[src/rtl/alu_src_b_pkg.sv]
// Shared definitions for the ALU source-B operand stage: select encodings and
// the state encoding of the two-entry operand skid buffer.
package alu_src_b_pkg;

    localparam logic [2:0] SRC_B_REG     = 3'd0;
    localparam logic [2:0] SRC_B_INC     = 3'd1;
    localparam logic [2:0] SRC_B_SEXT    = 3'd2;
    localparam logic [2:0] SRC_B_MDR     = 3'd3;
    localparam logic [2:0] SRC_B_SEXT_SL = 3'd4;
    localparam logic [2:0] SRC_B_ZEXT    = 3'd5;
    localparam logic [2:0] SRC_B_LUI     = 3'd6;

    typedef enum logic [1:0] {
        StEmpty = 2'd0,
        StOne   = 2'd1,
        StFull  = 2'd2
    } buf_state_e;

endpackage

[src/rtl/operand_skid_buffer.sv]
// Two-entry valid/ready skid buffer: main drives the output, skid absorbs one
// extra accept while main is stalled. in_ready is registered.
module operand_skid_buffer
    import alu_src_b_pkg::*;
#(
    parameter int unsigned WIDTH = 32
) (
    input  logic             clk,
    input  logic             reset_n,
    input  logic             in_valid,
    output logic             in_ready,
    input  logic [WIDTH-1:0] in_data,
    output logic             out_valid,
    input  logic             out_ready,
    output logic [WIDTH-1:0] out_data
);

    buf_state_e       state_q, state_d;
    logic [WIDTH-1:0] main_q, main_d;
    logic [WIDTH-1:0] skid_q, skid_d;
    logic             in_ready_q, in_ready_d;
    logic             accept;
    logic             drain;

    assign accept = in_valid && in_ready_q;
    assign drain  = (state_q != StEmpty) && out_ready;

    always_comb begin
        state_d = state_q;
        main_d  = main_q;
        skid_d  = skid_q;
        unique case (state_q)
            StEmpty: begin
                if (accept) begin
                    main_d  = in_data;
                    state_d = StOne;
                end
            end
            StOne: begin
                if (accept && drain) begin
                    main_d = in_data;
                end else if (accept) begin
                    skid_d  = in_data;
                    state_d = StFull;
                end else if (drain) begin
                    state_d = StEmpty;
                end
            end
            StFull: begin
                if (drain) begin
                    main_d  = skid_q;
                    state_d = StOne;
                end
            end
            default: state_d = StEmpty;
        endcase
        in_ready_d = (state_d != StFull);
    end

    always_ff @(posedge clk or negedge reset_n) begin
        if (!reset_n) begin
            state_q    <= StEmpty;
            main_q     <= '0;
            skid_q     <= '0;
            in_ready_q <= 1'b0;
        end else begin
            state_q    <= state_d;
            main_q     <= main_d;
            skid_q     <= skid_d;
            in_ready_q <= in_ready_d;
        end
    end

    assign in_ready  = in_ready_q;
    assign out_valid = (state_q != StEmpty);
    assign out_data  = main_q;

endmodule

[src/rtl/alu_operand_b_stage.sv]
// Registered ALU source-B operand select/extend stage with skid-buffered output.
// Define ALU_SRC_B_LUI_EN to make select 6 a load-upper-immediate operand.
module alu_operand_b_stage
    import alu_src_b_pkg::*;
#(
    parameter int unsigned WIDTH     = 32,
    parameter int unsigned IMM_W     = 16,
    parameter int unsigned CONST_INC = 4,
    parameter int unsigned SHIFT     = 2
) (
    input  logic             clk,
    input  logic             reset_n,
    input  logic             in_valid,
    output logic             in_ready,
    input  logic [2:0]       sel,
    input  logic [WIDTH-1:0] reg_b,
    input  logic [WIDTH-1:0] mdr,
    input  logic [IMM_W-1:0] imm,
    output logic             out_valid,
    input  logic             out_ready,
    output logic [WIDTH-1:0] operand,
    output logic             sel_err,
    input  logic             err_clr
);

    logic [WIDTH-1:0] imm_sext;
    logic [WIDTH-1:0] imm_zext;
    logic [WIDTH-1:0] selected;
    logic             legal;
    logic             accept;
    logic             sel_err_q, sel_err_d;

    assign imm_sext = {{(WIDTH-IMM_W){imm[IMM_W-1]}}, imm};
    assign imm_zext = {{(WIDTH-IMM_W){1'b0}}, imm};
    assign accept   = in_valid && in_ready;

    always_comb begin
        selected = '0;
        legal    = 1'b1;
        case (sel)
            SRC_B_REG:     selected = reg_b;
            SRC_B_INC:     selected = WIDTH'(CONST_INC);
            SRC_B_SEXT:    selected = imm_sext;
            SRC_B_MDR:     selected = mdr;
            SRC_B_SEXT_SL: selected = imm_sext << SHIFT;
            SRC_B_ZEXT:    selected = imm_zext;
`ifdef ALU_SRC_B_LUI_EN
            SRC_B_LUI:     selected = imm_zext << 16;
`endif
            default:       legal    = 1'b0;
        endcase
    end

    // An illegal accept sets the flag and wins over a same-cycle clear.
    always_comb begin
        sel_err_d = sel_err_q;
        if (accept && !legal) begin
            sel_err_d = 1'b1;
        end else if (err_clr) begin
            sel_err_d = 1'b0;
        end
    end

    always_ff @(posedge clk or negedge reset_n) begin
        if (!reset_n) begin
            sel_err_q <= 1'b0;
        end else begin
            sel_err_q <= sel_err_d;
        end
    end

    assign sel_err = sel_err_q;

    // Illegal requests are consumed here and never reach the buffer.
    operand_skid_buffer #(
        .WIDTH (WIDTH)
    ) u_skid (
        .clk       (clk),
        .reset_n   (reset_n),
        .in_valid  (in_valid && legal),
        .in_ready  (in_ready),
        .in_data   (selected),
        .out_valid (out_valid),
        .out_ready (out_ready),
        .out_data  (operand)
    );

endmodule

[config.mk]
export PLATFORM = ihp-sg13g2
export DESIGN_NAME = alu_operand_b_stage
export DESIGN_NICKNAME = d
export VERILOG_FILES = /design/src/rtl/alu_src_b_pkg.sv /design/src/rtl/operand_skid_buffer.sv /design/src/rtl/alu_operand_b_stage.sv
export SDC_FILE = /design/constraint.sdc
export NUM_CORES = 1
export LEC_CHECK = 0
export ABC_CLOCK_PERIOD_IN_PS = 1020
export BUFFER_PORTS_ARGS = -buffer_cell sg13g2_buf_2
export CORE_ASPECT_RATIO = 2
export CORE_MARGIN = 20
export CORE_UTILIZATION = 49
export CTS_CLUSTER_SIZE = 7
export DETAILED_ROUTE_END_ITERATION = 7
export GPL_TIMING_DRIVEN = 1
export MAX_ROUTING_LAYER = Metal4
export PLACE_DENSITY_LB_ADDON = 0.1
export SLEW_MARGIN = 20
export SYNTH_ARGS = -nofsm -noshare
export SYNTH_HDL_FRONTEND = slang
export SYNTH_SLANG_ARGS = --single-unit
[constraint.sdc]
create_clock -name clk -period 1.02 [get_ports clk]
set_input_delay 0.102 -clock clk [delete_from_list [all_inputs] [get_ports clk]]
set_output_delay 0.102 -clock clk [all_outputs]
set_load 0.01 [all_outputs]
==> results of run 1 <==
-- sequential cells by signal, indices dropped and copies added (netlist names) --
register	count
u_skid.in_ready	1
u_skid.skid_q	32
sel_err	1
u_skid.state_q	2
u_skid.out_data	32
-- cell families after synthesis --
group,count (synthesis),synth area share
DFF,68,0.4416
muxes,61,0.1467
buffers and inverters,67,0.09501
AOI/OAI and AO/OA,145,0.1952
and+or+nand+nor,113,0.1215
-- power by group --
group | switching, mW | internal (mW) | total [mW]
Sequential | 0.466 | 5.30 | 5.76
Combinational | 1.23 | 1.57 | 2.80
Clock | 0.972 | 2.38 | 3.35
Total | 2.67 | 9.24 | 11.9
-- cell usage in the layout, fill, tap and decap left out, types with 11 or more instances in the layout --
master      n
nand3_1    11
dfrbpq_1   66
a22oi_1    31
buf_16     24
buf_2     147
mux2_1     61
a221oi_1   16
a21oi_2    21
o21ai_1    35
nor2_2     22
a21oi_1    38
inv_1      32
and2_1     16
buf_8      22
buf_1      65
nor2_1     40
-- synthesized netlist by cell type --
cell type	count
a21o_1	4
a21oi_1	59
a221oi_1	16
a22oi_1	31
and2_1	16
and2_2	1
and3_1	2
buf_1	10
buf_16	4
buf_2	22
buf_4	6
buf_8	2
dfrbpq_1	68
inv_1	21
inv_2	2
mux2_1	61
nand2_1	8
nand2_2	2
nand2b_1	5
nand3_1	11
nand4_1	1
nor2_1	61
nor2_2	1
nor2b_1	4
o21ai_1	35
or2_1	1
-- layer usage --
metal,part of all wire,vias up
Metal5,0,-
Metal4,0.038,0
Metal3,0.41,134
Metal2,0.55,1925
Metal1,-,2122
-- worst paths after layout --
kind                                 endpoint  slack, ps  cells after the start
hold / removal              u_skid.skid_q[28]         60                      1
min in group clk            u_skid.state_q[1]        110                      3
max in group asynchronous  u_skid.out_data[0]        620                      3
setup reg to reg           u_skid.out_data[9]        -60                      7
setup / recovery           u_skid.out_data[9]        -60                      7
hold reg to reg                       sel_err        290                      2
-- timing repair --
item,CTS,global route
hold buffers,1,0
pin swaps,2,4
setup endpoints to repair,51,60
setup buffers,5,5
gates resized for setup,11,57
hold endpoints to repair,1,0
-- cell type report --
cell class	count	area [sq um]
clock buffers	17	749.3
clock inverters	12	65.32
fillers	696	4097
inverters	23	130.6
multi-input cells	319	3687
flip-flops and latches	68	3335
repair buffers	250	2796
-- through the flow --
| step | setup slack, ps | hold slack, ps | setup TNS (ps) | power (mW) |
|---|---|---|---|---|
| 2_1_floorplan | -36.86 | 183.0 | -1074 | 7.060 |
| 3_3_place_gp | -93.37 | 244.9 | -2666 | 8.119 |
| 3_5_place_dp | -119.9 | 248.2 | -3949 | 8.215 |
| 4_1_cts | -45.88 | 58.72 | -615.3 | 11.66 |
| 5_1_grt | -127.3 | 60.89 | -4571 | 12.40 |
| 6_report | -56.70 | 60.23 | -1308 | 11.91 |
==> impl_metrics.toml, run 1 <==
[critical_path]
r2r_start = "u_skid.in_ready"
cp_slowest_cell = "dfrbpq_2"
critPathLaunch = "u_skid.in_ready"
path_cells = "and2_2, nand4_1, a22oi_1, buf_2, buf_8, buf_2, mux2_1"
arrival_ps = 1250
path_class = "register to register"
cp_top_family = "buffers and inverters"
end_kind = "register"
crit_top_cell = "buf_2"
crit_required_ps = 1190
start_kind = "register"
crit_buf_inv = 3
max_stage_delay_ps = 180
cp_max_fo = 8

[worst_hold_path]
hold_path_class = "input port to async pin"

[sta]
setup_viol = 38
relSlewSlack = 0.9110
finalMaxSlewViolations = 0
hold_viol_final = 0
max_freq_mhz = 928.8
setup_slack_ps = -56.70
rsz0062_at_grt = "true"
skew_ps = 8.749
tightestPinTransition_ps = 223.0
timing.final.crit_period_ps = 1077
drv_fanout = 1
min_period_over_period = 1.056

[power]
power.leakage_nw = 353.1
power.density_nw_per_um2 = 1107
ir_worst_vdd_v = 0.01586

[global_routing]
grtUsagemetal4 = 0.001371
grt_pass1_vias = 4200
grt-ovfl-total = 0
metal3_usage = 0.1363
grt_start_max_net_pins = 17
grt_pass1_wl_mm = 28.79
grt-busiest-layer = "Metal2"
antenna_found_initial = 0
track_usage = 0.1331
gr-usage-metal2 = 0.2608

[route]
viasPerCell = 6.068
dr.pass1.iters = 4
wl_metal2_mm = 10.77
routedWlPerCell_microns = 28.25
wirelength_mm = 19.46
drcViolationCount = 0
antenna_left = 0
wl_metal3_mm = 7.960
vias = 4181
route.metal4.wl_microns = 732
drt-initial-drc-count = 289

[final_layout]
diodes = 0
syn_to_final_growth_pct = 42.66
instances_no_fill = 689
layout.nets = 767
drive_above_1_share = 0.3657
design_area_sq_um = 10760
post-route-util = 0.7243

[synth]
ys_ff_latch = 68
ys_types = 26
synth_nets = 542
syn_inst = 454
yosys.area.top_type = "dfrbpq_1"
ys_seq_area_frac = 0.4416
yosys-top-cells-area = "dfrbpq_1 (44%), mux2_1 (15%), a21oi_1 (7.1%)"
ys_warn_count = 1
synth_top_area_share = 0.4416
synthesis.area_sq_um = 7544
avgSynthCellArea_sq_um = 16.62

[clock_network]
clk_pin_slew_worst_paths_ps = 30
cts_sinks = 68
cts_tree = "built"
cts_buffers = 17
clock_latency_ps = 300
root_buffer = "buf_8"
cts_buffer_depth = 2
h-tree-depth = 4

[floorplan]
die_h_microns = 215.5
initial_core_util = 0.5077
taps = 0
coreArea_sq_um = 14860
num_rows = 45
io_pins = 123
die-area_sq_um = 27530
die_w_microns = 127.7

[placement]
gp_congestion = 0.7225
placed_cell_area_sq_um = 9424
io_buffers = 122
dp_cells = 649
dpl.hpwl_mm = 15.26

[job]
cap_violations = 0

[status]
status = "finished, violations left"
violations = "fanout limit, setup timing"
Power figures use the tool's default switching activity.
==> run 2, diff against run 1 <==
--- a/config.mk
+++ b/config.mk
@@ -6,15 +6,15 @@
 export NUM_CORES = 1
 export LEC_CHECK = 0
 export ABC_CLOCK_PERIOD_IN_PS = 1020
-export BUFFER_PORTS_ARGS = -buffer_cell sg13g2_buf_2
 export CORE_ASPECT_RATIO = 2
 export CORE_MARGIN = 20
-export CORE_UTILIZATION = 49
+export CORE_UTILIZATION = 57
 export CTS_CLUSTER_SIZE = 7
 export DETAILED_ROUTE_END_ITERATION = 7
+export DONT_BUFFER_PORTS = 1
 export GPL_TIMING_DRIVEN = 1
 export MAX_ROUTING_LAYER = Metal4
-export PLACE_DENSITY_LB_ADDON = 0.1
+export PLACE_DENSITY = 0.83
 export SLEW_MARGIN = 20
 export SYNTH_ARGS = -nofsm -noshare
 export SYNTH_HDL_FRONTEND = slang
==> impl_metrics.toml, run 2 (synthesized netlist as in run 1, its figures left out) <==
[power]
power.density_nw_per_um2 = 1232
power.leakage_nw = 317.4
ir_worst_vdd_v = 0.01539
power_mw = 11.48
clkPwrFrac = 0.292
seqPwrFrac = 0.523
pwr-share-comb = 0.185
switchingPower_mw = 2.551
internal_power_mw = 8.927
swShare = 0.2223

[final_layout]
diodes = 0
final_common_cell = "dfrbpq_1"
drive_above_1_share = 0.2158
layout.nets = 597
syn_to_final_growth_pct = 23.52
final_cell_mix = "dfrbpq_1 (66), mux2_1 (61), a21oi_1 (42)"
n_fill_cell = 525

[route]
drt-initial-drc-count = 353
antenna_left = 0
routedWlPerCell_microns = 36.92
viasPerCell = 7.414
vias = 3848
dr.pass1.iters = 4
drcViolationCount = 0
wirelength_mm = 19.16

[sta]
hold_ws_ps = 8.830
min_period_over_period = 1.090
drv_fanout = 3
setup_viol = 91
skew_ps = 9.095
rsz0062_at_grt = "true"
tightestPinTransition_ps = 834.8
setup_slack_ps = -91.47
max_freq_mhz = 899.7
timing.final.crit_period_ps = 1111
finalMaxSlewViolations = 0
hold_viol_final = 0
relSlewSlack = 0.6670

[floorplan]
taps = 0
num_rows = 42
die_w_microns = 121.4
die-area_sq_um = 24600
die_h_microns = 202.7
coreArea_sq_um = 12880
initial_core_util = 0.5858
io_pins = 123

[clock_network]
cts_sinks = 68
h-tree-depth = 4
cts_tree = "built"
cts_buffer_depth = 2
clk_pin_slew_worst_paths_ps = 30
cts_buffers = 17
root_buffer = "buf_8"
clock_latency_ps = 300

[status]
violations = "fanout limit, setup timing"
status = "finished, violations left"

[placement]
dpl.hpwl_mm = 13.47
gp_congestion = 0.7519
dp_slack_ps = -118.9
io_buffers = 0

[critical_path]
start_kind = "register"
end_kind = "register"
path_class = "register to register"
arrival_ps = 1290
cp_max_fo = 7
max_stage_delay_ps = 180
cp_slowest_cell = "dfrbpq_2"
crit_top_cell = "buf_16"
crit_required_ps = 1200
path_cells = "and2_2, nand3_1, a22oi_1, buf_2, buf_16, buf_16, mux2_1"

[job]
cap_violations = 0

[global_routing]
grt_pass1_vias = 3683
track_usage = 0.1442
antenna_found_initial = 0
grt_pass1_wl_mm = 27.59
grt-ovfl-total = 0
grt_start_max_net_pins = 69

[worst_hold_path]
hold_path_class = "input port to register"
run 2: changes by cell type in the layout (fill, tap and decap cells not counted), sizes merged:
cell	change
buf	-174
dlygate4sd3	+4
run 2: per-layer routing:
layer | track usage | up-vias | wire length [microns] | share of wire
Metal1 | - | 1786 | - | -
Metal5 | - | - | 0 | 0
Metal3 | 0.1455 | 249 | 7801 | 0.41
Metal4 | 0.004653 | 0 | 1491 | 0.078
Metal2 | 0.2822 | 1813 | 9871 | 0.52
run 2: power groups by stage:
stage               clock, mW  sequential, mW  combinational [mW]
finish                   3.35            6.00                2.13
global route             3.50            6.11                2.29
CTS                      3.38            5.98                1.71
detailed placement          0            6.01                1.54
global placement            0            5.97                1.47
floorplan                   0            5.74                1.32
run 2: timing repair:
action                                 4_1_cts  5_1_grt
endpoints found under the hold margin       82       29
pin swaps                                    4        3
setup buffers                                9        8
hold buffers                                 4        2
setup endpoints to repair                   60       63
resized for setup                           16       62
run 2: stage by stage:
stage	utilization	TNS, ps	cells	instance area (sq um)
floorplan	-	-1074	454	7546
global placement	0.5935	-2336	468	7644
detailed placement	0.5935	-4273	468	7644
CTS	0.6786	-1567	510	8740
global route	0.7236	-11610	519	9319
finish	0.7236	-5141	519	9319
run 2: cell type report:
| cell class | instances | area (sq um) | area share |
|---|---|---|---|
| multi-input cells | 319 | 3672 | 0.3941 |
| flip-flops and latches | 68 | 3335 | 0.3579 |
| clock inverters | 12 | 65.32 | 0.007009 |
| clock buffers | 17 | 749.3 | 0.08041 |
| repair buffers | 80 | 1364 | 0.1464 |
| inverters | 23 | 132.5 | 0.01421 |
run 2: worst paths after layout:
check / start / to / slack (ps) / cells after the start
worst max-delay path: u_skid.in_ready / u_skid.out_data[12] / -90 / 7
worst min-delay path: sel[2] / sel_err / 9 / 3
worst max register to register: u_skid.in_ready / u_skid.out_data[12] / -90 / 7
worst min register to register: u_skid.skid_q[21] / u_skid.skid_q[21] / 300 / 2
max in group asynchronous: reset_n / u_skid.out_data[1] / -50 / 1
min in group asynchronous: reset_n / u_skid.skid_q[31] / 30 / 1
run 2: worst max-delay path: cells and delay by family, from the launching register on:
kind | cells | cell delay (ps)
buffers and inverters | 3 | 290
and+or+nand+nor | 2 | 220
DFF | 1 | 180
muxes | 1 | 150
AOI/OAI and AO/OA | 1 | 140
==> run 3, diff against run 2 <==
--- a/config.mk
+++ b/config.mk
@@ -13,8 +13,8 @@
 export DETAILED_ROUTE_END_ITERATION = 7
 export DONT_BUFFER_PORTS = 1
 export GPL_TIMING_DRIVEN = 1
-export MAX_ROUTING_LAYER = Metal4
 export PLACE_DENSITY = 0.83
+export SETUP_SLACK_MARGIN = 0.4
 export SLEW_MARGIN = 20
 export SYNTH_ARGS = -nofsm -noshare
 export SYNTH_HDL_FRONTEND = slang
==> constraint.sdc (replaced) <==
create_clock -name clk -period 1.02 [get_ports clk]
set_input_delay 0.102 -clock clk [delete_from_list [all_inputs] [get_ports clk]]
set_output_delay 0.102 -clock clk [all_outputs]
set_load 0.05 [all_outputs]
==> impl_metrics.toml, run 3 (synthesized netlist as in run 1, its figures left out) <==
[critical_path]
cp_max_fo = 8
end_kind = "register"
max_stage_delay_ps = 180
path_class = "register to register"
arrival_ps = 1300
path_cells = "and2_2, nand4_1, a22oi_1, buf_2, buf_8, buf_16, mux2_1"
r2r_start = "u_skid.in_ready"
cp_slowest_cell = "dfrbpq_2"
worst-r2r-setup-slack_ps = -100
start_kind = "register"
ff2ff_path_depth = 7
crit_buf_inv = 3
rr_endpoint = "u_skid.out_data[20]"
crit_required_ps = 1200
cp_top_family = "buffers and inverters"

[route]
viasPerCell = 6.921
routedWlPerCell_microns = 33.85
antenna_left = 0
vias = 3938
drt-initial-drc-count = 287
dr.pass1.iters = 4
wirelength_mm = 19.26
drcViolationCount = 0

[sta]
setup_slack_ps = -101.5
relSlewSlack = 0.8826
drv_fanout = 1
finalMaxSlewViolations = 0
skew_ps = 7.382
max_freq_mhz = 891.7
setup_viol = 58
min_period_over_period = 1.099
hold_ws_ps = -90.49
tightestPinTransition_ps = 294.4
hold_viol_final = 68
rsz0062_at_grt = "true"
timing.final.crit_period_ps = 1121

[global_routing]
grt_start_max_net_pins = 69
antenna_found_initial = 0
grt_pass1_wl_mm = 28.33
grt_pass1_vias = 3822
track_usage = 0.1061
grt-ovfl-total = 0

[placement]
gp_congestion = 0.6036
dp_slack_ps = -112.8
io_buffers = 0
dpl.hpwl_mm = 13.38

[clock_network]
root_buffer = "buf_8"
cts_tree = "built"
cts_buffer_depth = 2
clock_latency_ps = 300
cts_sinks = 68
h-tree-depth = 4
cts_buffers = 17
cts_hold_buf = 5
clk_pin_slew_worst_paths_ps = 30

[floorplan]
taps = 0
coreArea_sq_um = 12880
die_h_microns = 202.7
die_w_microns = 121.4
die-area_sq_um = 24600
num_rows = 42
io_pins = 123
initial_core_util = 0.5858

[final_layout]
final_common_cell = "mux2_1"
drive_above_1_share = 0.3374
syn_to_final_growth_pct = 35.52
final_cell_mix = "mux2_1 (61), buf_8 (49), buf_1 (49)"
layout.nets = 647
post-route-util = 0.7939
diodes = 0

[power]
seqPwrFrac = 0.448
power.density_nw_per_um2 = 1344
swShare = 0.2656
power.leakage_nw = 286.8
pwr-share-comb = 0.307
clkPwrFrac = 0.245
internal_power_mw = 10.09
ir_worst_vdd_v = 0.01065
power_mw = 13.74
switchingPower_mw = 3.648

[job]
cap_violations = 0

[status]
status = "finished, violations left"
violations = "hold timing, fanout limit, setup timing"

[worst_hold_path]
hold_path_class = "input port to async pin"
-- run 3: cell count changes in the layout (fill, tap and decap cells not counted), moves of 6 or more --
cell / previous run / this run
a21oi_1: 42 / 36
a21oi_2: 17 / 23
buf_1: 27 / 49
buf_8: 19 / 49
dfrbpq_1: 66 / 34
dfrbpq_2: 2 / 34
nor2_1: 41 / 30
nor2_2: 21 / 32
-- run 3: area by class of cell --
| cell class | count | area, sq um |
|---|---|---|
| Timing Repair Buffer | 130 | 2136 |
| Fill cell | 454 | 2654 |
| Clock buffer | 17 | 749.3 |
| Sequential cell | 68 | 3393 |
| Multi-Input combinational cell | 319 | 3752 |
| Inverter | 23 | 128.8 |
| Clock inverter | 12 | 65.32 |
-- run 3: power groups by stage --
stage               clock (mW)  sequential, mW  combinational, mW
floorplan                    0            6.64               1.50
global placement             0            5.92               2.73
detailed placement           0            5.95               2.82
CTS                       3.39            6.14               3.99
global route              3.50            6.24               4.44
finish                    3.36            6.16               4.22
-- run 3: layer usage --
metal,GRT usage,part of all wire,vias up,wire (microns)
Metal5,0,0.00083,-,16
Metal4,0.002978,0.059,2,1135
Metal3,0.1535,0.41,183,7955
Metal2,0.2805,0.53,1871,10150
Metal1,-,-,1882,-
-- run 3: what timing repair did --
action | 4_1_cts | 5_1_grt
resized for setup | 159 | 21
endpoints found under the setup margin | 102 | 102
setup buffers | 23 | 12
pin swaps | 9 | 3
cloned | 0 | 0
endpoints found under the hold margin | 66 | 38
-- run 3: worst reg2reg max path, stage by stage (launching register included) --
cell	delay [ps]
dfrbpq_2	180
and2_2	110
nand4_1	130
a22oi_1	130
buf_2	120
buf_8	90
buf_16	80
mux2_1	160
-- run 3: worst max-delay path by stage --
stage / slack [ps] / cells past startpoint / end / start
2_1_floorplan: -130 / 6 / u_skid.out_data[19] / u_skid.in_ready
3_3_place_gp: -50 / 6 / u_skid.out_data[6] / u_skid.in_ready
3_5_place_dp: -110 / 6 / u_skid.out_data[7] / u_skid.in_ready
4_1_cts: -130 / 6 / u_skid.out_data[20] / u_skid.in_ready
5_1_grt: -170 / 7 / u_skid.out_data[23] / u_skid.in_ready
6_report: -100 / 7 / u_skid.out_data[20] / u_skid.in_ready
-- run 3: metrics by stage --
step	cells	instance area, sq um	setup TNS (ps)
final	569	10220	-2680
after global routing	569	10220	-6661
after CTS	556	10010	-3064
after detailed placement	499	8032	-2243
after floorplan	454	7844	-3973
after global placement	499	8032	-1034
